--- config.mk ---
export PLATFORM = ihp-sg13g2
export DESIGN_NAME = sr_latch_driver_flat
export DESIGN_NICKNAME = d
export VERILOG_FILES = /design/src/rtl/sr_latch_driver_pkg.sv /design/src/rtl/sr_latch_driver_if.sv /design/src/rtl/sync_2ff.sv /design/src/rtl/sr_latch_driver.sv /design/src/flat_wrapper.sv
export SDC_FILE = /design/constraint.sdc
export NUM_CORES = 1
export LEC_CHECK = 0
export BUFFER_PORTS_ARGS = -buffer_cell sg13g2_buf_2
export CAP_MARGIN = 10
export CORE_AREA = 20 20 83 86
export DETAILED_ROUTE_END_ITERATION = 10
export DIE_AREA = 0 0 103 106
export HOLD_SLACK_MARGIN = 0.02
export PLACE_DENSITY = 0.66
export SETUP_SLACK_MARGIN = 0.05
export SLEW_MARGIN = 20
export SYNTH_ARGS = -nofsm -noshare
export SYNTH_HDL_FRONTEND = slang
export SYNTH_SLANG_ARGS = --single-unit
--- constraint.sdc ---
create_clock -name clk -period 0.8 [get_ports clk]
set_input_delay 0.04 -clock clk [delete_from_list [all_inputs] [get_ports clk]]
set_output_delay 0.04 -clock clk [all_outputs]
set_load 0.1 [all_outputs]
--- src/rtl/sr_latch_driver_pkg.sv ---
// Shared types and constants for the SR latch driver.
//   op_e     : command opcode carried on cmd_op
//   status_e : response code carried on rsp_status
//   state_e  : driver FSM states
package sr_latch_drv_pkg;

    localparam int unsigned SYNC_STAGES = 2;

    typedef enum logic [1:0] {
        OP_HOLD    = 2'b00,
        OP_SET     = 2'b01,
        OP_CLEAR   = 2'b10,
        OP_ILLEGAL = 2'b11
    } op_e;

    typedef enum logic [1:0] {
        ST_OK             = 2'b00,
        ST_WRONG_VALUE    = 2'b01,
        ST_NOT_COMPLEMENT = 2'b10,
        ST_ILLEGAL_CMD    = 2'b11
    } status_e;

    typedef enum logic [2:0] {
        S_IDLE   = 3'd0,
        S_PULSE  = 3'd1,
        S_SETTLE = 3'd2,
        S_CHECK  = 3'd3,
        S_RESP   = 3'd4
    } state_e;

endpackage : sr_latch_drv_pkg

--- src/rtl/sr_latch_driver_if.sv ---
// Command/response handshake bundle between a controller and the latch driver.
//   cmd_valid/cmd_ready/cmd_op          : command channel (controller -> driver)
//   rsp_valid/rsp_ready/rsp_status/rsp_q : response channel (driver -> controller)
//   master : controller side, slave : driver side
interface sr_latch_driver_if;
    import sr_latch_drv_pkg::*;

    logic    cmd_valid;
    logic    cmd_ready;
    op_e     cmd_op;
    logic    rsp_valid;
    logic    rsp_ready;
    status_e rsp_status;
    logic    rsp_q;

    modport master (
        output cmd_valid, cmd_op, rsp_ready,
        input  cmd_ready, rsp_valid, rsp_status, rsp_q
    );

    modport slave (
        input  cmd_valid, cmd_op, rsp_ready,
        output cmd_ready, rsp_valid, rsp_status, rsp_q
    );

endinterface : sr_latch_driver_if

--- src/rtl/sync_2ff.sv ---
// Multi-flop synchronizer for asynchronous level inputs, synchronous reset to 0.
//   clk, rst : clock and synchronous active-high reset
//   d_i      : asynchronous input bits
//   q_o      : synchronized copy, SYNC_STAGES cycles late
module sync_2ff
    import sr_latch_drv_pkg::*;
#(
    parameter int unsigned WIDTH = 1
) (
    input  logic             clk,
    input  logic             rst,
    input  logic [WIDTH-1:0] d_i,
    output logic [WIDTH-1:0] q_o
);

    logic [SYNC_STAGES-1:0][WIDTH-1:0] stage_q;

    // Shift chain; stage 0 is the metastability-catching flop.
    always_ff @(posedge clk) begin
        if (rst) begin
            stage_q <= '0;
        end else begin
            stage_q[0] <= d_i;
            for (int unsigned i = 1; i < SYNC_STAGES; i++) begin
                stage_q[i] <= stage_q[i-1];
            end
        end
    end

    assign q_o = stage_q[SYNC_STAGES-1];

endmodule : sync_2ff

--- src/rtl/sr_latch_driver.sv ---
// Clocked initiator for an asynchronous active-low SR latch: pulses s_n or r_n,
// waits for the latch and synchronizer to settle, reads q/q_not back and reports.
//   clk, rst     : clock and synchronous active-high reset
//   bus          : command/response handshake (slave side)
//   s_n, r_n     : active-low set/reset drives to the latch
//   q_in,q_not_in: latch outputs, asynchronous to clk
//   busy         : high whenever the FSM is not idle
module sr_latch_driver
    import sr_latch_drv_pkg::*;
#(
    parameter int unsigned PULSE_CYCLES  = 4,
    parameter int unsigned SETTLE_CYCLES = 2
) (
    input  logic             clk,
    input  logic             rst,
    sr_latch_driver_if.slave bus,
    output logic             s_n,
    output logic             r_n,
    input  logic             q_in,
    input  logic             q_not_in,
    output logic             busy
);

    localparam int unsigned SETTLE_TOTAL = SETTLE_CYCLES + SYNC_STAGES;
    localparam int unsigned CNT_MAX      = (PULSE_CYCLES > SETTLE_TOTAL) ? PULSE_CYCLES : SETTLE_TOTAL;
    localparam int unsigned CNT_W        = $clog2(CNT_MAX + 1);

    state_e           state_q, state_d;
    logic [CNT_W-1:0] cnt_q, cnt_d;
    op_e              op_q, op_d;
    status_e          rsp_status_q, rsp_status_d;
    logic             rsp_q_q, rsp_q_d;
    logic             rsp_valid_q, rsp_valid_d;
    logic             s_n_q, s_n_d;
    logic             r_n_q, r_n_d;
    logic             busy_q, busy_d;

    logic [1:0]       sync_out;
    logic             sync_q;
    logic             sync_q_not;

    // Raw latch outputs are only ever seen through the synchronizer.
    sync_2ff #(
        .WIDTH (2)
    ) u_sync (
        .clk (clk),
        .rst (rst),
        .d_i ({q_in, q_not_in}),
        .q_o (sync_out)
    );

    assign sync_q     = sync_out[1];
    assign sync_q_not = sync_out[0];

    // State and output registers.
    always_ff @(posedge clk) begin
        if (rst) begin
            state_q      <= S_IDLE;
            cnt_q        <= '0;
            op_q         <= OP_HOLD;
            rsp_status_q <= ST_OK;
            rsp_q_q      <= 1'b0;
            rsp_valid_q  <= 1'b0;
            s_n_q        <= 1'b1;
            r_n_q        <= 1'b1;
            busy_q       <= 1'b0;
        end else begin
            state_q      <= state_d;
            cnt_q        <= cnt_d;
            op_q         <= op_d;
            rsp_status_q <= rsp_status_d;
            rsp_q_q      <= rsp_q_d;
            rsp_valid_q  <= rsp_valid_d;
            s_n_q        <= s_n_d;
            r_n_q        <= r_n_d;
            busy_q       <= busy_d;
        end
    end

    // Next-state logic; registered outputs are derived from the next state so
    // they line up exactly with the state they belong to.
    always_comb begin
        state_d      = state_q;
        cnt_d        = cnt_q;
        op_d         = op_q;
        rsp_status_d = rsp_status_q;
        rsp_q_d      = rsp_q_q;

        unique case (state_q)
            S_IDLE: begin
                if (bus.cmd_valid) begin
                    op_d = bus.cmd_op;
                    unique case (bus.cmd_op)
                        OP_SET, OP_CLEAR: begin
                            state_d = S_PULSE;
                            cnt_d   = CNT_W'(PULSE_CYCLES - 1);
                        end
                        OP_HOLD: begin
                            state_d = S_SETTLE;
                            cnt_d   = CNT_W'(SETTLE_TOTAL - 1);
                        end
                        OP_ILLEGAL: begin
                            state_d      = S_RESP;
                            rsp_status_d = ST_ILLEGAL_CMD;
                            rsp_q_d      = sync_q;
                        end
                    endcase
                end
            end
            S_PULSE: begin
                if (cnt_q == '0) begin
                    state_d = S_SETTLE;
                    cnt_d   = CNT_W'(SETTLE_TOTAL - 1);
                end else begin
                    cnt_d = cnt_q - CNT_W'(1);
                end
            end
            S_SETTLE: begin
                if (cnt_q == '0) begin
                    state_d = S_CHECK;
                end else begin
                    cnt_d = cnt_q - CNT_W'(1);
                end
            end
            S_CHECK: begin
                // Complementarity failure outranks a wrong value; hold checks only that.
                state_d = S_RESP;
                rsp_q_d = sync_q;
                if (sync_q == sync_q_not) begin
                    rsp_status_d = ST_NOT_COMPLEMENT;
                end else if ((op_q == OP_SET && !sync_q) || (op_q == OP_CLEAR && sync_q)) begin
                    rsp_status_d = ST_WRONG_VALUE;
                end else begin
                    rsp_status_d = ST_OK;
                end
            end
            S_RESP: begin
                if (bus.rsp_ready) begin
                    state_d = S_IDLE;
                end
            end
            default: begin
                state_d = S_IDLE;
            end
        endcase

        // op_d is a single value, so at most one drive can be low.
        s_n_d       = !((state_d == S_PULSE) && (op_d == OP_SET));
        r_n_d       = !((state_d == S_PULSE) && (op_d == OP_CLEAR));
        rsp_valid_d = (state_d == S_RESP);
        busy_d      = (state_d != S_IDLE);
    end

    assign bus.cmd_ready  = (state_q == S_IDLE) && !rst;
    assign bus.rsp_valid  = rsp_valid_q;
    assign bus.rsp_status = rsp_status_q;
    assign bus.rsp_q      = rsp_q_q;
    assign s_n            = s_n_q;
    assign r_n            = r_n_q;
    assign busy           = busy_q;

endmodule : sr_latch_driver

--- src/flat_wrapper.sv ---
// flat-port wrapper written by rule: the top's interface ports become plain ports
module sr_latch_driver_flat import sr_latch_drv_pkg::*;
#(
    parameter int unsigned PULSE_CYCLES  = 4,
    parameter int unsigned SETTLE_CYCLES = 2
)
  (clk, rst, s_n, r_n, q_in, q_not_in, busy, bus_cmd_valid, bus_cmd_op, bus_rsp_ready, bus_cmd_ready, bus_rsp_valid, bus_rsp_status, bus_rsp_q);
  sr_latch_driver_if bus_i ();
  input  logic clk;
  input  logic rst;
  output logic s_n;
  output logic r_n;
  input  logic q_in;
  input  logic q_not_in;
  output logic busy;
  input wire logic [$bits(bus_i.cmd_valid)-1:0] bus_cmd_valid;
  input wire logic [$bits(bus_i.cmd_op)-1:0] bus_cmd_op;
  input wire logic [$bits(bus_i.rsp_ready)-1:0] bus_rsp_ready;
  output wire logic [$bits(bus_i.cmd_ready)-1:0] bus_cmd_ready;
  output wire logic [$bits(bus_i.rsp_valid)-1:0] bus_rsp_valid;
  output wire logic [$bits(bus_i.rsp_status)-1:0] bus_rsp_status;
  output wire logic [$bits(bus_i.rsp_q)-1:0] bus_rsp_q;
  assign bus_i.cmd_valid = bus_cmd_valid;
  assign bus_i.cmd_op = bus_cmd_op;
  assign bus_i.rsp_ready = bus_rsp_ready;
  assign bus_cmd_ready = bus_i.cmd_ready;
  assign bus_rsp_valid = bus_i.rsp_valid;
  assign bus_rsp_status = bus_i.rsp_status;
  assign bus_rsp_q = bus_i.rsp_q;
  sr_latch_driver #(.PULSE_CYCLES(PULSE_CYCLES), .SETTLE_CYCLES(SETTLE_CYCLES)) u_core (.clk(clk), .rst(rst), .bus(bus_i), .s_n(s_n), .r_n(r_n), .q_in(q_in), .q_not_in(q_not_in), .busy(busy));
endmodule
==> results of run 1 <==
==> cell usage after synthesis <==
master / instances
buf_16: 1
nand2b_1: 4
xnor2_1: 1
nor4_2: 1
a221oi_1: 4
buf_1: 2
nor3_2: 1
or3_1: 1
buf_4: 1
a21o_1: 2
nor2_1: 3
o21ai_1: 4
nand3_1: 2
mux2_1: 5
tiehi: 1
and2_1: 1
inv_1: 7
dfrbpq_1: 18
a22oi_1: 1
nand3b_1: 2
nand2_1: 4
nor2b_1: 16
or2_1: 2
nor4_1: 3
nor2_2: 2
a21oi_1: 7
and3_2: 1
==> routing by layer <==
metal	routed length, µm	GRT usage, %	share of wire, %
Metal2	1760	11.6	57
Metal3	1240	5.83	40
Metal5	0	0	0
Metal4	90	0	2.9
==> what timing repair did <==
| action | in CTS | in global routing |
|---|---|---|
| setup buffers | 3 | 7 |
| setup endpoints to repair | 16 | 16 |
| resized for setup | 5 | 5 |
| endpoints found under the hold margin | 2 | 0 |
| hold buffers | 2 | 0 |
| pin swaps | 7 | 5 |
==> registers in the layout (all words and copies together) (netlist names) <==
name,count
u_core.u_sync.q_o,2
u_core.bus.rsp_q,1
u_core.busy,1
u_core.state_q,3
u_core.bus.rsp_status,2
u_core.r_n,1
u_core.cnt_q,3
u_core.u_sync.stage_q,2
u_core.s_n,1
u_core.op_q,2
==> cell families after synthesis <==
| kind of cell | Yosys count |
|---|---|
| xor+xnor | 1 |
| simple gates | 43 |
| buf+inv | 11 |
| flops | 18 |
| other cells | 1 |
| mux | 5 |
| compound gates | 18 |
==> tightest hold or removal path, cell delays in order <==
cell,delay (ps)
buf_2,80
nor4_1,50
a21o_1,70
==> cell type report <==
class                           instances  area [µm²]  share of cell area (%)
Multi-Input combinational cell         67         731                    31.8
Tie cell                               18         131                    5.68
Clock inverter                          2        10.9                   0.474
Inverter                                7        39.9                    1.74
Timing Repair Buffer                   44         450                    19.6
Sequential cell                        18         891                    38.8
Clock buffer                            5        45.4                    1.97
==> power by group <==
group | internal [W] | total, W | switching [W]
Combinational | 0.000409 | 0.000869 | 0.000460
Clock | 0.000131 | 0.000324 | 0.000192
Sequential | 0.00136 | 0.00142 | 0.0000623
==> per-stage QoR <==
step	total power [W]	hold slack, ps	utilization, %
finish	0.00261	78.6	60.9
global route	0.00273	58.1	60.9
CTS	0.00255	66.9	59.2
detailed placement	0.00220	194	55.7
global placement	0.00218	194	55.7
floorplan	0.00199	130	-
==> how the worst max path moves through the flow <==
stage                                       endpoint  depth (start not counted)  slack [ps]
2_1_floorplan              u_core.op_q[0]$_SDFF_PP0_                          5        -100
3_3_place_gp            u_core.cnt_q[1]$_SDFFE_PP0P_                          5         -40
3_5_place_dp            u_core.cnt_q[1]$_SDFFE_PP0P_                          5         -90
4_1_cts        u_core.bus.rsp_status[0]$_SDFFE_PP0P_                          4         -70
5_1_grt                 u_core.cnt_q[0]$_SDFFE_PP0P_                          5        -160
6_report       u_core.bus.rsp_status[0]$_SDFFE_PP0P_                          4        -120
==> reports/qor.csv, run 1 <==
metric,value,unit
worstPathRequired,850,ps
cts_max_level,2,
yosysTopAreaCellShare,51.2,%
die_w,103,µm
die_y,106,µm
grt_max_degree,9,
drtIter0Drc,62,
ys_ff_latch,18,
holdPathEnd,u_core.state_q[1]$_SDFF_PP0_,
core_area,3770,µm²
reg2regPathDepth,4,
r2r-end,u_core.bus.rsp_status[0]$_SDFFE_PP0P_,
numCtsBuffers,5,
fmax,1090,MHz
powerDensity,1140,nW/µm²
synth_mux_area_share,5.27,%
syn_to_final_growth,33.5,%
postRouteAntennaNets,0,
synth_compound_area_share,11.3,%
remaining_drc_errors,0,
synth_xor_area_share,0.843,%
routed_wl,3090,µm
min_period,917,ps
status,finished with violations,
start_util,45.6,%
rows,16,
grt_util_all_layers,4.13,%
ios,16,
tap_cells,0,
synth_comb_area_leader,simple AND/OR/NAND/NOR gates,
rsz0062_at_grt,true,
slowest_delay,220,ps
drive_above_1_share,26.1,%
final_cell_mix,"buf_2, buf_1, tiehi",
cts_buffer_depth,2,
tightest_slew,215,ps
period_share,115,%
first_pass_iters,4,
cts_sinks,18,
path_cells,or2_1 -> nor4_2 -> nor2_2 -> a221oi_1,
n_fill_cell,206,
drv_slew,0,
hold_class,in -> reg,
dieArea,10900,µm²
root_buffer,buf_2,
final_cells,161,
wire_per_inst,19.2,µm
grt_pass1_wl,4660,µm
routed-via-count,814,
slew_headroom,91.4,%
vdd_drop_max,7.93,mV
critPathMaxFanout,4,
dp_slack,-87.9,ps
path_clk_slew,60,ps
port_buffers,15,
seq_area_frac_synth,51.2,%
diodes,0,
cp-startpoint,u_core.state_q[1]$_SDFF_PP0_,
maxCapViolations,0,
hpwl,2330,µm
place_area,2100,µm²
p_leak,105,nW
fin_area,2300,µm²
via_per_inst,5.06,
yosysTopAreaCell,dfrbpq_1,
worst-path-buf-inv,0,
cts_tree,built,
finalSetupTns,-728,ps
setup_viol,12,
grt_overflow,0,
clk_latency,190,ps
grt_pass1_vias,820,
timing_worst_setup_path_type,reg -> reg,
hold_violations,0,
cp_top_family,simple AND/OR/NAND/NOR gates,
syn_area,1720,µm²
nNetsFinal,169,
cp-start-kind,register,
synthSimpleGateAreaFrac,24.4,%
final_common_cell,buf_2,
whs_path_depth,3,
synthTopCellsByArea,"dfrbpq_1, nor2b_1, mux2_1",
regToRegStartpoint,u_core.state_q[1]$_SDFF_PP0_,
syn_inst,97,
place_congestion,0.502,
dp.cells,142,
cp_data_arrival_time,960,ps
worst_slack,-117,ps
drv_fanout,0,
hp-start,bus_cmd_op[1],
antenna_found_initial,0,
finClkSkew,6.71,ps
violations,negative setup slack,
yosysUniqueCellTypes,27,
cp_slowest_cell,dfrbpq_2,
r2r_slack,-120,ps
yosysWarnings,1,
worstSetupEndpointType,register,
avgSynthCellArea,17.8,µm²
(Power assumes the default switching activity.)
==> run 2: changes to the inputs <==
Settings changed: CTS_BUF_LIST from default to sg13g2_buf_4 sg13g2_buf_8.
==> run 2 against run 1 <==
Net effect: the flow still finishes with violations (negative setup slack); critical endpoint unchanged; non-clock buffer count down 3; die area unchanged; routed wire length up 1.7%; register-to-register slack better by 20 ps; global-route usage about the same; hold slack better by 5.6 ps; fmax up 2.4%; count of clock-buffer cells in the layout unchanged.
==> reports/qor.csv, run 2 (synthesis gave the netlist of run 1 again) <==
metric,value,unit,change
nNetsFinal,166,,was 169
routed.top_layer,Metal4,,unchanged
setup_viol,11,,was 12
cts_max_level,2,,unchanged
critPathMaxFanout,5,,was 4
via_per_inst,5.01,,was 5.06
powerDensity,1170,nW/µm²,was 1140 nW/µm²
routed-via-count,791,,was 814
utilization,61.6,%,was 60.9%
path_cells,or2_1 -> nor4_2 -> nor2_2 -> a221oi_1,,unchanged
numCtsBuffers,5,,unchanged
dieArea,10900,µm²,unchanged
cts_tree,built,,unchanged
final_cell_mix,"buf_2, tiehi, nor2b_1",,"was buf_2, buf_1, tiehi"
violations,negative setup slack,,unchanged
slowest_delay,210,ps,was 220 ps
remaining_drc_errors,0,,unchanged
place_congestion,0.502,,unchanged
worstSetupEndpointType,register,,unchanged
period_share,112,%,was 115%
drive_above_1_share,29.1,%,was 26.1%
grt_overflow,0,,unchanged
diodes,0,,unchanged
grt_pass1_vias,818,,was 820
syn_to_final_growth,35.0,%,was 33.5%
finalPower,0.00273,W,was 0.00261 W
dr_wl_metal4,41,µm,was 90 µm
cts_sinks,18,,unchanged
root_buffer,buf_4,,was buf_2
cp_slowest_cell,dfrbpq_2,,unchanged
min_period,895,ps,was 917 ps
cp-start-kind,register,,unchanged
rsz0062_at_grt,true,,unchanged
slew_headroom,91.4,%,about the same
timing_worst_setup_path_type,reg -> reg,,unchanged
path_clk_slew,40,ps,was 60 ps
antenna_found_initial,0,,unchanged
grt_util_all_layers,4.12,%,was 4.13%
dp.cells,142,,unchanged
wire_per_inst,19.9,µm,was 19.2 µm
core_area,3770,µm²,unchanged
die_y,106,µm,unchanged
vdd_drop_max,8.29,mV,was 7.93 mV
worst_slack,-95.4,ps,was -117 ps
hpwl,2330,µm,unchanged
hold_class,in -> reg,,unchanged
die_w,103,µm,unchanged
tap_cells,0,,unchanged
route.metal3.wl,1250,µm,was 1240 µm
cp_data_arrival_time,940,ps,was 960 ps
routed_wl,3140,µm,was 3090 µm
drv_slew,0,,unchanged
rows,16,,unchanged
reg_top3,"u_core.cnt_q: 3 flops, u_core.state_q: 3 flops",,unchanged
drtIter0Drc,46,,was 62
status,finished with violations,,unchanged
finClkSkew,2.88,ps,was 6.71 ps
cp_top_family,simple AND/OR/NAND/NOR gates,,unchanged
maxCapViolations,0,,unchanged
first_pass_iters,4,,unchanged
grt_pass1_wl,4650,µm,was 4660 µm
final_cells,158,,was 161
tightest_slew,215,ps,about the same
hold_violations,0,,unchanged
ios,16,,unchanged
drv_fanout,0,,unchanged
fmax,1120,MHz,was 1090 MHz
start_util,45.6,%,unchanged
worst-path-buf-inv,0,,unchanged
port_buffers,15,,unchanged
metal2_length,1850,µm,was 1760 µm
postRouteAntennaNets,0,,unchanged
grt_max_degree,9,,unchanged
final_common_cell,buf_2,,unchanged
clk_latency,180,ps,was 190 ps
cts_buffer_depth,2,,unchanged
worstPathRequired,840,ps,was 850 ps
p_leak,104,nW,was 105 nW
[run 2: cell types whose count changed in the layout (fill, tap and decap cells not counted), sizes merged]
| cell | before | now |
|---|---|---|
| buf | 47 | 44 |
[run 2: final cells by class]
type	count	area, µm²
Clock inverter	2	10.9
Sequential cell	18	893
Tie cell	18	131
Fill cell	208	1450
Multi-Input combinational cell	67	748
Timing Repair Buffer	41	430
Clock buffer	5	72.6
Inverter	7	39.9
[run 2: final timing paths]
kind	from	endpoint	slack (ps)	cells past startpoint
setup / recovery	u_core.state_q[0]$_SDFF_PP0_	u_core.bus.rsp_status[0]$_SDFFE_PP0P_	-100	4
hold / removal	bus_rsp_ready	u_core.state_q[2]$_SDFF_PP0_	80	3
setup reg to reg	u_core.state_q[0]$_SDFF_PP0_	u_core.bus.rsp_status[0]$_SDFFE_PP0P_	-100	4
hold reg to reg	u_core.u_sync.stage_q[1]$_SDFF_PP0_	u_core.u_sync.q_o[1]$_SDFF_PP0_	260	1
[run 2: metrics by stage]
stage                     hold slack [ps]  TNS (ps)  instance area, µm²  setup slack [ps]
after floorplan                       130      -620                1850              -104
after global placement                194      -256                2100             -41.3
after detailed placement              194      -616                2100             -87.9
after CTS                            75.7      -401                2260             -59.8
after global routing                 83.4     -1160                2320              -129
final                                84.2      -508                2320             -95.4
[run 2: power by group]
group / total [W] / switching, W / internal [W]
clock network: 0.000437 / 0.000200 / 0.000237
registers: 0.00143 / 0.0000630 / 0.00136
logic: 0.000863 / 0.000464 / 0.000399
[run 2: metal layers]
metal   global-route usage, %  vias to the layer above
Metal3                   5.79                        5
Metal4                      0                        0
Metal1                      -                      448
Metal2                   11.6                      338
Metal5                      0                        -
[run 2: what timing repair did]
action / in CTS / in global routing
resized for setup: 4 / 10
pin swaps: 7 / 6
setup endpoints to repair: 15 / 16
setup buffers: 3 / 4
hold endpoints to repair: 2 / 0
hold buffers: 2 / 0
[run 2: worst reg2reg max path, delay by kind of cell, from the launching register on]
kind,cells,stage delay [ps]
AO/OA/AOI/OAI,1,160
flip-flops,1,210
AND/OR/NAND/NOR,3,380
==> run 3: changes to the inputs <==
==> constraint.sdc (replaced) <==
create_clock -name clk -period 0.8 [get_ports clk]
set_input_delay 0.16 -clock clk [delete_from_list [all_inputs] [get_ports clk]]
set_output_delay 0.16 -clock clk [all_outputs]
set_load 0.1 [all_outputs]
==> run 3 against run 2 <==
Net effect: the run still ends with negative setup slack unresolved; worst setup slack got worse by 36 ps; sequential share of layout area decreased by 3.3 points; utilization increased by 5.4 points; count of clock-buffer cells in the layout unchanged; final cell count increased by 1.3%; sequential cell count unchanged; routed wire length increased by 5.2%; critical path depth increased by 1; global-route usage increased by 0.31 points; via count increased by 6.2%; non-clock buffer count increased by 1; largest cell class unchanged.
==> reports/qor.csv, run 3 (synthesis gave the netlist of run 1 again) <==
metric,value,unit,change
maxCapViolations,0,,unchanged
register_area,887,µm²,was 893 µm²
utilization,67.0,%,was 61.6%
n_fill_cell,180,,was 208
fin_area,2530,µm²,was 2320 µm²
place_area,2130,µm²,was 2100 µm²
syn_to_final_growth,46.9,%,was 35.0%
tap_cells,0,,unchanged
ios,16,,unchanged
drv_fanout,0,,unchanged
grt_pass1_vias,870,,was 818
core_area,3770,µm²,unchanged
power_frac_seq,49.0,%,was 52.3%
finalPower,0.00290,W,was 0.00273 W
slowest_delay,210,ps,about the same
drtIter0Drc,40,,was 46
diodes,0,,unchanged
cts_max_level,2,,unchanged
place_congestion,0.490,,was 0.502
start_util,45.6,%,unchanged
cp_top_family,simple AND/OR/NAND/NOR gates,,unchanged
drv_slew,0,,unchanged
cts_buffer_depth,2,,unchanged
final_cells,160,,was 158
p_leak,99.4,nW,was 104 nW
cts_sinks,18,,unchanged
postRouteAntennaNets,0,,unchanged
finClkSkew,4.50,ps,was 2.88 ps
grt_overflow,0,,unchanged
path_clk_slew,40,ps,about the same
worst-path-buf-inv,1,,was 0
violations,negative setup slack,,unchanged
rows,16,,unchanged
multi_input_area,755,µm²,was 748 µm²
cp-startpoint,u_core.state_q[1]$_SDFF_PP0_,,was u_core.state_q[0]$_SDFF_PP0_
pwr-share-clk,15.6,%,was 16.0%
vdd_drop_max,6.03,mV,was 8.29 mV
setup_viol,12,,was 11
internal_power,0.00213,W,was 0.00200 W
final_cell_mix,"tiehi, dfrbpq_1, nor2b_1, buf_1",,"was buf_2, tiehi, nor2b_1"
grt_max_degree,8,,was 9
rsz0062_at_grt,true,,unchanged
cp_data_arrival_time,980,ps,was 940 ps
switching_share,26.6,%,was 26.7%
min_period,932,ps,was 895 ps
root_buffer,buf_4,,unchanged
wire_per_inst,20.6,µm,was 19.9 µm
hold_violations,0,,unchanged
nNetsFinal,167,,was 166
powerDensity,1150,nW/µm²,was 1170 nW/µm²
slew_headroom,93.8,%,was 91.4%
dieArea,10900,µm²,unchanged
tightest_slew,156,ps,was 215 ps
grt_pass1_wl,5100,µm,was 4650 µm
critPathMaxFanout,4,,was 5
reg_top3,"u_core.cnt_q: 3 flops, u_core.state_q: 3 flops",,unchanged
port_buffers,15,,unchanged
r2r_slack,-130,ps,was -100 ps
cp-start-kind,register,,unchanged
regToRegStartpoint,u_core.state_q[1]$_SDFF_PP0_,,was u_core.state_q[0]$_SDFF_PP0_
die_w,103,µm,unchanged
die_y,106,µm,unchanged
worstPathRequired,840,ps,about the same
remaining_drc_errors,0,,unchanged
power.switching,0.000773,W,was 0.000727 W
worst_slack,-132,ps,was -95.4 ps
routed-via-count,840,,was 791
hp-start,q_in,,was bus_rsp_ready
path_cells,buf_8 -> or2_1 -> nor4_2 -> nor2_2 -> a221oi_1,,was or2_1 -> nor4_2 -> nor2_2 -> a221oi_1
worstSetupEndpointType,register,,unchanged
postCtsHoldBufs,0,,was 2
power.share.combinational,35.4,%,was 31.7%
dp_slack,-64.3,ps,was -87.9 ps
hpwl,2280,µm,was 2330 µm
routed_wl,3300,µm,was 3140 µm
status,finished with violations,,unchanged
antenna_found_initial,0,,unchanged
fmax,1070,MHz,was 1120 MHz
dp.cells,142,,unchanged
final_common_cell,tiehi,,was buf_2
timing_worst_setup_path_type,reg -> reg,,unchanged
via_per_inst,5.25,,was 5.01
first_pass_iters,4,,unchanged
grt_util_all_layers,4.43,%,was 4.12%
cts_tree,built,,unchanged
clk_latency,190,ps,was 180 ps
period_share,116,%,was 112%
cp_slowest_cell,dfrbpq_2,,unchanged
drive_above_1_share,31.3,%,was 29.1%
hold_class,in -> reg,,unchanged
numCtsBuffers,5,,unchanged
## run 3: cell types whose count changed in the layout (fill, tap and decap cells not counted), sizes merged
| cell | before | now |
|---|---|---|
| inv | 9 | 10 |
| dlygate4sd3 | 2 | 0 |
| buf | 44 | 47 |
## run 3: path summary, 6_finish.rpt
kind | cells past startpoint | to
hold reg to reg | 1 | u_core.u_sync.q_o[1]$_SDFF_PP0_
setup reg to reg | 5 | u_core.bus.rsp_status[0]$_SDFFE_PP0P_
hold / removal | 2 | u_core.u_sync.stage_q[1]$_SDFF_PP0_
setup / recovery | 5 | u_core.bus.rsp_status[0]$_SDFFE_PP0P_
## run 3: layout make-up
| type | instances | area share, % |
|---|---|---|
| sequential | 18 | 35.1 |
| multi-input combinational | 67 | 29.8 |
| clock buffer | 5 | 2.87 |
| clock inverter | 3 | 0.646 |
| timing repair buffer | 42 | 24.2 |
| tie | 18 | 5.17 |
| inverter | 7 | 2.22 |
## run 3: timing repair
action / CTS / global route
setup endpoints to repair: 17 / 19
resized for setup: 16 / 20
setup buffers: 8 / 3
gates cloned: 0 / 0
pin swaps: 10 / 7
## run 3: per-layer routing
layer | vias to the layer above | GRT usage, % | wire, µm
Metal3 | 23 | 6.65 | 1410
Metal1 | 452 | - | -
Metal5 | - | 0 | 0
Metal4 | 0 | 0 | 117
Metal2 | 365 | 11.9 | 1780
## run 3: power groups by stage
stage / Clock, W / Sequential (W) / Combinational, W
6_report: 0.000452 / 0.00142 / 0.00103
3_3_place_gp: 0 / 0.00142 / 0.000749
2_1_floorplan: 0 / 0.00153 / 0.000457
3_5_place_dp: 0 / 0.00143 / 0.000762
5_1_grt: 0.000500 / 0.00143 / 0.00109
4_1_cts: 0.000464 / 0.00141 / 0.000872
## run 3: per-stage QoR
step	hold slack (ps)	setup TNS, ps
after global placement	249	-92.9
after floorplan	246	-715
after global routing	105	-1710
after detailed placement	258	-299
final	121	-938
after CTS	114	-765
